--- src/rtl/polylut_pipe_ctrl.sv ---
// Valid/ready flow controller for the registered PolyLUT-Add pipeline: per-stage valid/tag tracking,
// bubble-collapsing load enables and backpressure. Optional counters under POLYLUT_PIPE_PERF_CNT_EN.
module polylut_pipe_ctrl #(
   parameter  int NUM_STAGES = 6,
   parameter  int TAG_W      = 16,
   parameter  int CNT_W      = 32,
   localparam int OCC_W      = $clog2(NUM_STAGES + 1)
) (
   input  logic                  clk,
   input  logic                  rst,
   input  logic                  in_valid,
   output logic                  in_ready,
   output logic                  out_valid,
   input  logic                  out_ready,
   input  logic                  flush,
   output logic [NUM_STAGES-1:0] stage_en,
   output logic [TAG_W-1:0]      out_tag,
   output logic [OCC_W-1:0]      occupancy,
   output logic [CNT_W-1:0]      stall_cycles,
   output logic [CNT_W-1:0]      done_count
);

   logic [NUM_STAGES-1:0] v;
   logic [TAG_W-1:0]      tag [NUM_STAGES];
   logic [TAG_W-1:0]      next_tag;
   logic [NUM_STAGES-1:0] en;
   logic                  accept;

   // A stage may load when it, or any stage downstream of it, is empty or the output drains.
   // Walking from the output end with a running OR avoids a self-referencing enable vector.
   always_comb begin
      logic run;
      // NOTE: every always_comb output gets a default before any conditional path, so no latch is inferred.
      run = out_ready;
      en  = '0;
      for (int i = NUM_STAGES - 1; i >= 0; i--) begin
         run   = run | ~v[i];
         en[i] = run;
      end
   end

   assign stage_en  = en;
   assign in_ready  = en[0] & ~flush;
   assign accept    = in_valid & in_ready;
   assign out_valid = v[NUM_STAGES-1];
   assign out_tag   = tag[NUM_STAGES-1];

   always_comb begin
      occupancy = '0;
      for (int i = 0; i < NUM_STAGES; i++)
         occupancy = occupancy + OCC_W'(v[i]);
   end

   // NOTE: the tag array is reset too, because out_tag is a visible output that must read 0 after reset.
   always_ff @(posedge clk or negedge rst) begin
      if (!rst) begin
         v        <= '0;
         next_tag <= '0;
         for (int i = 0; i < NUM_STAGES; i++)
            tag[i] <= '0;
      end else begin
         // NOTE: non-blocking assignments let every stage shift from the pre-edge value of its predecessor.
         if (accept)
            next_tag <= next_tag + 1'b1;
         if (en[0]) begin
            v[0]   <= in_valid;
            tag[0] <= next_tag;
         end
         for (int i = 1; i < NUM_STAGES; i++) begin
            if (en[i]) begin
               v[i]   <= v[i-1];
               tag[i] <= tag[i-1];
            end
         end
         // Flush wins over any load in the same cycle; tags left behind are harmless.
         if (flush)
            v <= '0;
      end
   end

`ifdef POLYLUT_PIPE_PERF_CNT_EN
   logic [CNT_W-1:0] stall_q;
   logic [CNT_W-1:0] done_q;

   always_ff @(posedge clk or negedge rst) begin
      if (!rst) begin
         stall_q <= '0;
         done_q  <= '0;
      end else begin
         if (out_valid && !out_ready && !flush && !(&stall_q))
            stall_q <= stall_q + 1'b1;
         if (out_valid && out_ready && !flush && !(&done_q))
            done_q <= done_q + 1'b1;
      end
   end

   assign stall_cycles = stall_q;
   assign done_count   = done_q;
`else
   assign stall_cycles = '0;
   assign done_count   = '0;
`endif

endmodule

--- config.mk ---
export PLATFORM = ihp-sg13g2
export DESIGN_NAME = polylut_pipe_ctrl
export DESIGN_NICKNAME = d
export VERILOG_FILES = /design/src/rtl/polylut_pipe_ctrl.sv
export SDC_FILE = /design/constraint.sdc
export NUM_CORES = 1
export LEC_CHECK = 0
export ABC_AREA = 0
export BUFFER_PORTS_ARGS = -buffer_cell sg13g2_buf_2
export CAP_MARGIN = 20
export CORE_AREA = 20 20 152 155
export CTS_BUF_LIST = sg13g2_buf_16
export DETAILED_ROUTE_END_ITERATION = 16
export DIE_AREA = 0 0 172 175
export PLACE_DENSITY = 0.79
export SKIP_CTS_REPAIR_TIMING = 1
export SYNTH_ARGS = -nofsm -noshare
export SYNTH_HDL_FRONTEND = slang
export SYNTH_SLANG_ARGS = --single-unit
--- constraint.sdc ---
create_clock -name clk -period 2.9 [get_ports clk]
set_input_delay 0.58 -clock clk [delete_from_list [all_inputs] [get_ports clk]]
set_output_delay 0.58 -clock clk [all_outputs]
set_load 0.02 [all_outputs]
After elaboration in Yosys (flattened, before gate mapping)

Cells that the tools add are included.

Register bits after elaboration: 118
Input bits: 5

Add/subtract/negate cells: 6
Muxes and demuxes: 7
Bitwise logic cells: 15
Reduce and logical (&&, ||, !) cells: 6

Operator list:

| cell                                                             | number |
|---|---|
| 16-bit by 1-bit adder with 16-bit output (second input constant) | 1 |
| 2-bit nonzero test                                               | 6 |
| 3-bit by 1-bit adder with 3-bit output                           | 3 |
| 1-bit inverter                                                   | 7 |
| 1-bit two-way mux                                                | 6 |
| 6-bit two-way mux                                                | 1 |
| 1-bit bitwise OR                                                 | 6 |
| 2-bit by 1-bit adder with 3-bit output                           | 1 |
| 1-bit by 1-bit adder with 2-bit output                           | 1 |
| 1-bit bitwise AND                                                | 2 |

Longest topological paths before layout

Gate-level depths: netlist of run 1.

Depth in word-level cells: 9
Depth in mapped cells: 8
Gate-level depth less buffers: 6

Worst setup path after synthesis of run 1

Ideal clock, no wire load.

Kind: input -> output
Start: in out_ready
End: out stage_en[3]
Data arrival time: 1.209 ns
Required time: 2.320 ns
Path slack: 1.111 ns
Cell stages on the path: 6
Buffers on the path: 2
Cells stage by stage: nor2b_2 -> buf_8 -> nand2_1 -> buf_4 -> nor2_2 -> inv_1

Cells in the longest elaborated chain, start to end: 3

Ends and longest elaborated chain:

| item                           | RTL line | source |
|---|---|---|
| start, declared                | 14       | `input logic out_ready,` |
| 1-bit bitwise OR (3 in series) | 37       | `run = run \| ~v[i];` |
| end, declared                  | 16       | `output logic [NUM_STAGES-1:0] stage_en,` |

No other way between the ends.

Worst setup path after layout of run 1

Start: reg v[4]
End: out occupancy[1]

Cells in the longest elaborated chain, start to end: 2

Ends and longest elaborated chain:

| item                                                 | RTL line | source |
|---|---|---|
| start, declared                                      | 23       | `logic [NUM_STAGES-1:0] v;` |
| start signal, assigned by index                      | 71       | `v[i] <= v[i-1];` |
| 3-bit by 1-bit adder with 3-bit output (2 in series) | 51       | `occupancy = occupancy + OCC_W'(v[i]);` |
| end, declared                                        | 18       | `output logic [OCC_W-1:0] occupancy,` |

No other way between the ends.

==> impl_metrics.yaml, run 1 <==
min_path:
  min_to: "next_tag[3]"
  hold_depth: 1
  holdCritPathClass: "reg -> reg"
  holdCritStartpoint: "next_tag[3]"
run_status:
  status: "finished, violations left"
  violations: "fanout limit"
finish:
  n_fill_cell: 661
  fin_nets: 506
  antenna_cells: 0
  area_growth_pct: 27.0
  final_layout_size_suffix_gt1_share_pct: 16.9
  final_core_util_pct: 68.2
timing:
  final.period_utilization_pct: 69.0
  maxSlewHeadroom_pct: 88.1
  drv_fanout: 1
  hold_slack_ns: 0.287
  finalCriticalPeriod_ns: 2.00
  fmax_mhz: 500
  fin_setup_tns_ns: 0
  setup_viol: 0
  slew_viol_final: 0
  finalHoldViolCount: 0
  skew_ns: 0.00763
  worstMarginPinSlew_ns: 0.297
  rsz0062_at_grt: "false"
setup_path:
  crit_fanout: 8
  rr_endpoint: "tag[60]"
  critical_path_class: "reg -> out"
  arrival_ns: 1.42
  end_kind: "primary output"
  rr_worst_depth: 6
  r2r_slack_ns: 1.30
  cp-start-kind: "flop"
  r2r_start: "v[4]"
  required_ns: 2.32
clock_network:
  cts_tree: "built"
  clkSinkCount: 118
  clk_path_buf_depth: 3
  ctsRootBufferMaster: "buf_16"
  clkTransAtPathRegs_ns: 0.02
  htreeDepth: 5
  cts_buffers: 49
  clkLatencyLatePin_ns: 0.28
pwr:
  p_sw_mw: 1.04
  clkPwrFrac_pct: 51.1
  p_total_mw: 6.28
  p_int_mw: 5.23
  power_density_mw_per_mm2: 528
  p_leak_nw: 472
  p_seq_share_pct: 43.7
  ir_worst_vdd_mv: 3.17
  netSwitchingFraction_pct: 16.6
  p_comb_share_pct: 5.2
detailed_routing:
  vias: 2840
  drt_iter0_drc: 93
  wl_per_cell_um: 27.3
  drt_wl_total_um: 13900
  drt_first_pass_iters: 4
  avgViaCountPerCell: 5.58
  drtAntennaViolNets: 0
  remaining_drc_errors: 0
yosys:
  synth_top_area_share_pct: 61.8
  synthTopCellsByArea: "dfrbpq_1, mux2_1, buf_1, xnor2_1, a21oi_1"
  synth.avg_cell_area_um2: 22.6
  yosysSeqAreaShare_pct: 61.8
  yosys.area_share.simple_pct: 5.06
  synth_seq_cells: 118
  synthFlopType: "dfrbpq_1"
  synth-compound-area-share_pct: 2.08
  yosysWarnings: 1
  yosysTopAreaCell: "dfrbpq_1"
  synth.top_cells.by_count: "dfrbpq_1, mux2_1, buf_1"
  post_synth_num_cell_types: 32
  synth_mux_area_share_pct: 18.6
  synth_comb_area_leader: "multiplexers"
  synth_xor_area_share_pct: 3.26
  synth_most_common_cell: "dfrbpq_1"
  syn_inst: 413
  netlist_area_mm2: 0.00935
die:
  ios: 96
  fp.dieH_um: 175
  die_w_um: 172
  dieArea_mm2: 0.0301
  core-area_mm2: 0.0174
  nWellTaps: 0
  start_util_pct: 53.7
  fp-row-count: 35
grt:
  grt_max_degree: 17
  antenna_found_initial: 0
  overflow: 0
  grt_pass1_vias: 3020
  track_usage_pct: 6.51
  grt_pass1_wl_um: 21900
placement:
  portBuffers: 31
  gp_congestion: 0.569
  dp_hpwl_um: 9770
run:
  maxCapViolCount: 0
worst max-delay path, cell delays in order, from the launching register on:
cell and delay [ns]:
dfrbpq_1 0.20, buf_1 0.17, o21ai_1 0.10, nand2_1 0.15, and3_1 0.13, or4_1 0.20
a21oi_1 0.08, buf_2 0.11
layer usage:
layer,vias to the layer above,GRT usage [%],routed length (µm)
Metal1,1544,-,-
Metal2,1223,16.8,8040
Metal3,63,9.90,5580
Metal4,10,0,244
Metal5,-,0,45
area by class of cell:
class	instances	area (µm²)	area share [%]
Tie cell	64	464	3.91
Inverter	15	87.1	0.733
Timing Repair Buffer	68	552	4.64
Sequential cell	118	5780	48.7
Clock inverter	10	54.4	0.458
Clock buffer	49	2220	18.7
Multi-Input combinational cell	185	2710	22.9
flip-flops by register name, summed over array words and instances, names as in the netlist:
signal	flops
next_tag	16
tag	80
v	6
out_tag	16
cell families after synthesis:
kind of cell    count (synthesis)
flops                         118
buf+inv                       109
mux                            96
simple gates                   48
xor+xnor                       21
compound gates                 20
other cells                     1
worst max-delay path by stage:
stage | start | endpoint | slack [ns] | depth (start not counted)
after floorplan | out_ready | stage_en[3] | 1.11 | 6
after global placement | out_ready | in_ready | 1.04 | 5
after detailed placement | out_ready | stage_en[0] | 1.01 | 5
after CTS | v[4] | occupancy[1] | 0.90 | 7
after global routing | v[4] | occupancy[1] | 0.82 | 7
final | v[4] | occupancy[1] | 0.90 | 7
stage by stage:
stage / setup slack (ns) / std cells / area (µm²)
2_1_floorplan: 1.11 / 476 / 9810
3_3_place_gp: 1.04 / 450 / 9600
3_5_place_dp: 1.01 / 450 / 9600
4_1_cts: 0.897 / 509 / 11900
5_1_grt: 0.815 / 509 / 11900
6_report: 0.898 / 509 / 11900
power groups by stage:
stage | combinational (mW) | sequential [mW] | clock, mW
4_1_cts | 0.323 | 2.75 | 3.23
3_5_place_dp | 0.314 | 2.76 | 0
5_1_grt | 0.357 | 2.78 | 3.31
2_1_floorplan | 0.270 | 2.70 | 0
6_report | 0.324 | 2.75 | 3.21
3_3_place_gp | 0.307 | 2.75 | 0
placed cells by master, fill, tap and decap left out, drive strengths merged, types with 5 or more instances in the layout:
master	n
a21oi	12
nor2	9
dfrbpq	118
nor3	5
mux2	96
o21ai	5
xnor2	15
nand2	7
buf	117
tielo	64
inv	25
xor2	6
nand3	7
No activity file was read; power rests on OpenSTA's default activity.
==> run 2: changes to the inputs <==
Clock period 2.9 ns to 2 ns, I/O delays scaled along.
==> impl_metrics.yaml, run 2 (synthesis results as in run 1) <==
timing:
  fin_setup_tns_ns: 0
  final.period_utilization_pct: 90.0
  setup_slack_ns: 0.199
  rsz0062_at_grt: "false"
  maxSlewHeadroom_pct: 87.3
  slew_viol_final: 0
  drv_fanout: 1
  skew_ns: 0.00625
  finalHoldViolCount: 0
  worstMarginPinSlew_ns: 0.318
  fmax_mhz: 555
  finalCriticalPeriod_ns: 1.80
  setup_viol: 0
setup_path:
  end_kind: "primary output"
  required_ns: 1.60
  cp-start-kind: "flop"
  r2r_slack_ns: 0.51
  crit_fanout: 8
  r2r_start: "v[4]"
  critical_path_class: "reg -> out"
  arrival_ns: 1.40
  rr_endpoint: "tag[55]"
  rr_worst_depth: 5
run_status:
  status: "finished, violations left"
  violations: "fanout limit"
die:
  fp-row-count: 35
  start_util_pct: 53.7
  core-area_mm2: 0.0174
  ios: 96
  dieArea_mm2: 0.0301
  fp.dieH_um: 175
  die_w_um: 172
  nWellTaps: 0
finish:
  regMostFlops: "tag"
  fin_area_mm2: 0.0119
  final_layout_size_suffix_gt1_share_pct: 17.6
  largest_register_ff_count: 80
  n_fill_cell: 669
  fin_nets: 508
  area_growth_pct: 27.2
  final_common_cell: "dfrbpq_1"
  final_cell_mix: "dfrbpq_1, mux2_1, tielo"
  antenna_cells: 0
min_path:
  holdCritStartpoint: "next_tag[12]"
  min_to: "next_tag[12]"
  hold_depth: 1
  holdCritPathClass: "reg -> reg"
clock_network:
  clkLatencyLatePin_ns: 0.28
  clkSinkCount: 118
  cts_tree: "built"
  cts_buffers: 49
  htreeDepth: 5
  clkTransAtPathRegs_ns: 0.02
  clk_path_buf_depth: 3
  ctsRootBufferMaster: "buf_16"
grt:
  track_usage_pct: 6.92
  grt_max_degree: 17
  grt_pass1_vias: 3110
  grt_pass1_wl_um: 23000
  overflow: 0
  antenna_found_initial: 0
pwr:
  ir_worst_vdd_mv: 7.03
  p_leak_nw: 469
  power_density_mw_per_mm2: 767
  p_total_mw: 9.12
detailed_routing:
  vias: 2798
  wl_metal3_um: 5600
  drt_first_pass_iters: 4
  wl_metal2_um: 8780
  remaining_drc_errors: 0
  drt_wl_total_um: 14500
  avgViaCountPerCell: 5.48
  metal4WireLength_um: 136
  drtAntennaViolNets: 0
  wl_per_cell_um: 28.4
  drt_iter0_drc: 107
placement:
  dp_hpwl_um: 10100
  gp_congestion: 0.570
  portBuffers: 31
  placed_area_mm2: 0.00962
  dp_slack_ns: 0.428
run:
  maxCapViolCount: 0
-- run 2: stage by stage --
stage	cells	hold slack (ns)	utilization, %
detailed placement	452	0.291	55.3
global route	511	0.300	68.4
floorplan	476	0.260	-
global placement	452	0.279	55.3
CTS	511	0.297	68.4
finish	511	0.293	68.4
-- run 2: worst max path at each step --
stage	from	to	slack [ns]	depth (start not counted)
2_1_floorplan	out_ready	stage_en[3]	0.57	6
3_3_place_gp	out_ready	tag[94]	0.46	6
3_5_place_dp	out_ready	tag[87]	0.43	6
4_1_cts	v[4]	occupancy[1]	0.17	7
5_1_grt	v[4]	occupancy[1]	0.04	7
6_report	v[4]	occupancy[1]	0.20	7
-- run 2: report_power, final --
group	internal (mW)	total, mW	switching, mW
clock network	3.55	4.67	1.12
registers	3.78	3.98	0.195
logic	0.253	0.471	0.218
-- run 2: critical path: stages (launching register included) --
cell	delay, ns
dfrbpq_1	0.20
buf_1	0.16
o21ai_1	0.09
nand2_1	0.13
and3_1	0.13
or4_1	0.21
a21oi_1	0.09
buf_2	0.11
-- run 2: layout make-up --
class	count	area (µm²)	share of cell area (%)
Sequential cell	118	5780	48.6
Clock inverter	10	54.4	0.458
Clock buffer	49	2220	18.7
Multi-Input combinational cell	185	2710	22.8
Inverter	15	87.1	0.732
Tie cell	64	464	3.90
Timing Repair Buffer	70	573	4.82
-- run 2: routing by layer --
metal   part of all wire, %  vias up  GRT usage, %
Metal1                    -     1543             -
Metal2                   60     1219          18.8
Metal3                   39       36          9.76
Metal4                 0.94        0             0
Metal5                    0        -             0
==> run 3: changes to the inputs <==
Settings changed: CAP_MARGIN 20 to 30, CTS_BUF_LIST sg13g2_buf_16 to default.
==> impl_metrics.yaml, run 3 (synthesis results as in run 1) <==
grt:
  grt_busiest_layer: "Metal2"
  metal4_usage_pct: 0
  metal3_usage_pct: 9.44
  grt_max_degree: 17
  antenna_found_initial: 0
  grt_pass1_wl_um: 21100
  track_usage_pct: 6.26
  gr-usage-metal2_pct: 16.3
  grt_pass1_vias: 3015
  overflow: 0
timing:
  worstMarginPinSlew_ns: 0.335
  setup_viol: 0
  skew_ns: 0.0101
  setup_slack_ns: 0.154
  finalHoldViolCount: 0
  rsz0062_at_grt: "false"
  slew_viol_final: 0
  maxSlewHeadroom_pct: 86.6
  finalCriticalPeriod_ns: 1.85
  fin_setup_tns_ns: 0
  drv_fanout: 1
  final.period_utilization_pct: 92.3
  fmax_mhz: 542
setup_path:
  arrival_ns: 1.45
  r2r_slack_ns: 0.59
  critical_path_class: "reg -> out"
  required_ns: 1.60
  critPathMaxStageDelay_ns: 0.23
  end_kind: "primary output"
  crit_path_cell_trace: "buf_1, inv_1, a21oi_1, or4_1, a21oi_1, buf_2"
  cp-start-kind: "flop"
  crit_fanout: 8
  crit_slowest_cell: "or4_1"
  cpMostUsedCell: "a21oi_1"
detailed_routing:
  remaining_drc_errors: 0
  drt_wl_total_um: 13300
  metal4WireLength_um: 189
  drt_first_pass_iters: 5
  vias: 2767
  wl_metal3_um: 5440
  avgViaCountPerCell: 5.39
  wl_metal2_um: 7680
  drt_iter0_drc: 69
  drtAntennaViolNets: 0
  wl_per_cell_um: 25.9
finish:
  final_common_cell: "dfrbpq_1"
  final_cell_mix: "dfrbpq_1, mux2_1, tielo"
  regMostFlops: "tag"
  area_growth_pct: 12.9
  n_fill_cell: 789
  antenna_cells: 0
  fin_nets: 510
  largest_register_ff_count: 80
  final_cells: 513
  final_layout_size_suffix_gt1_share_pct: 18.3
die:
  die_w_um: 172
  start_util_pct: 53.7
  dieArea_mm2: 0.0301
  core-area_mm2: 0.0174
  fp-row-count: 35
  ios: 96
  nWellTaps: 0
  fp.dieH_um: 175
placement:
  place_inst: 452
  portBuffers: 31
  dp_hpwl_um: 10100
  gp_congestion: 0.570
  dp_slack_ns: 0.428
clock_network:
  cts_tree: "built"
  cts_buffers: 49
  clk_path_buf_depth: 3
  clkTransAtPathRegs_ns: 0.04
  clkSinkCount: 118
  clkLatencyLatePin_ns: 0.42
  ctsRootBufferMaster: "buf_4"
  htreeDepth: 5
run_status:
  violations: "fanout limit"
  status: "finished, violations left"
pwr:
  power_density_mw_per_mm2: 598
  p_total_mw: 6.31
  p_leak_nw: 506
  ir_worst_vdd_mv: 5.33
run:
  maxCapViolCount: 0
min_path:
  holdCritPathClass: "in -> reg"
-- run 3: layer usage --
metal   part of all wire (%)  up-vias
Metal5                     0        -
Metal4                   1.4        0
Metal3                    41       42
Metal2                    58     1172
Metal1                     -     1553
-- run 3: path summary, 6_finish.rpt --
path,to,start,depth (start not counted)
worst max register to register,tag[57],v[4],5
worst min register to register,next_tag[15],next_tag[15],1
min in group asynchronous,tag[72],rst,1
worst min-delay path,v[0],in_valid,3
worst max-delay path,occupancy[1],v[1],6
max in group asynchronous,out_tag[2],rst,4
-- run 3: area by class of cell --
cell class	count	area, µm²	area share, %
sequential	118	5780	54.8
multi-input combinational	185	2720	25.8
clock buffer	49	856	8.11
timing repair buffer	72	590	5.59
tie	64	464	4.40
inverter	15	87.1	0.825
clock inverter	10	54.4	0.516
-- run 3: metrics by stage --
step / utilization, % / hold WS [ns] / cell area [µm²]
after floorplan: - / 0.260 / 9810
after global placement: 55.3 / 0.279 / 9620
after detailed placement: 55.3 / 0.291 / 9620
after CTS: 60.5 / 0.169 / 10500
after global routing: 60.7 / 0.161 / 10600
final: 60.7 / 0.178 / 10600
-- run 3: where the power goes --
| part | switching, mW | total [mW] | internal, mW |
|---|---|---|---|
| Clock | 0.684 | 1.88 | 1.20 |
| Combinational | 0.214 | 0.467 | 0.253 |
| Sequential | 0.186 | 3.96 | 3.77 |
| Total | 1.08 | 6.31 | 5.22 |
-- run 3: worst max-delay path, delay by kind of cell, from the launching register on --
kind | cells | cell delay, ns
buffers and inverters | 3 | 0.39
AND/OR/NAND/NOR | 1 | 0.23
flip-flops | 1 | 0.21
AO/OA/AOI/OAI | 2 | 0.20
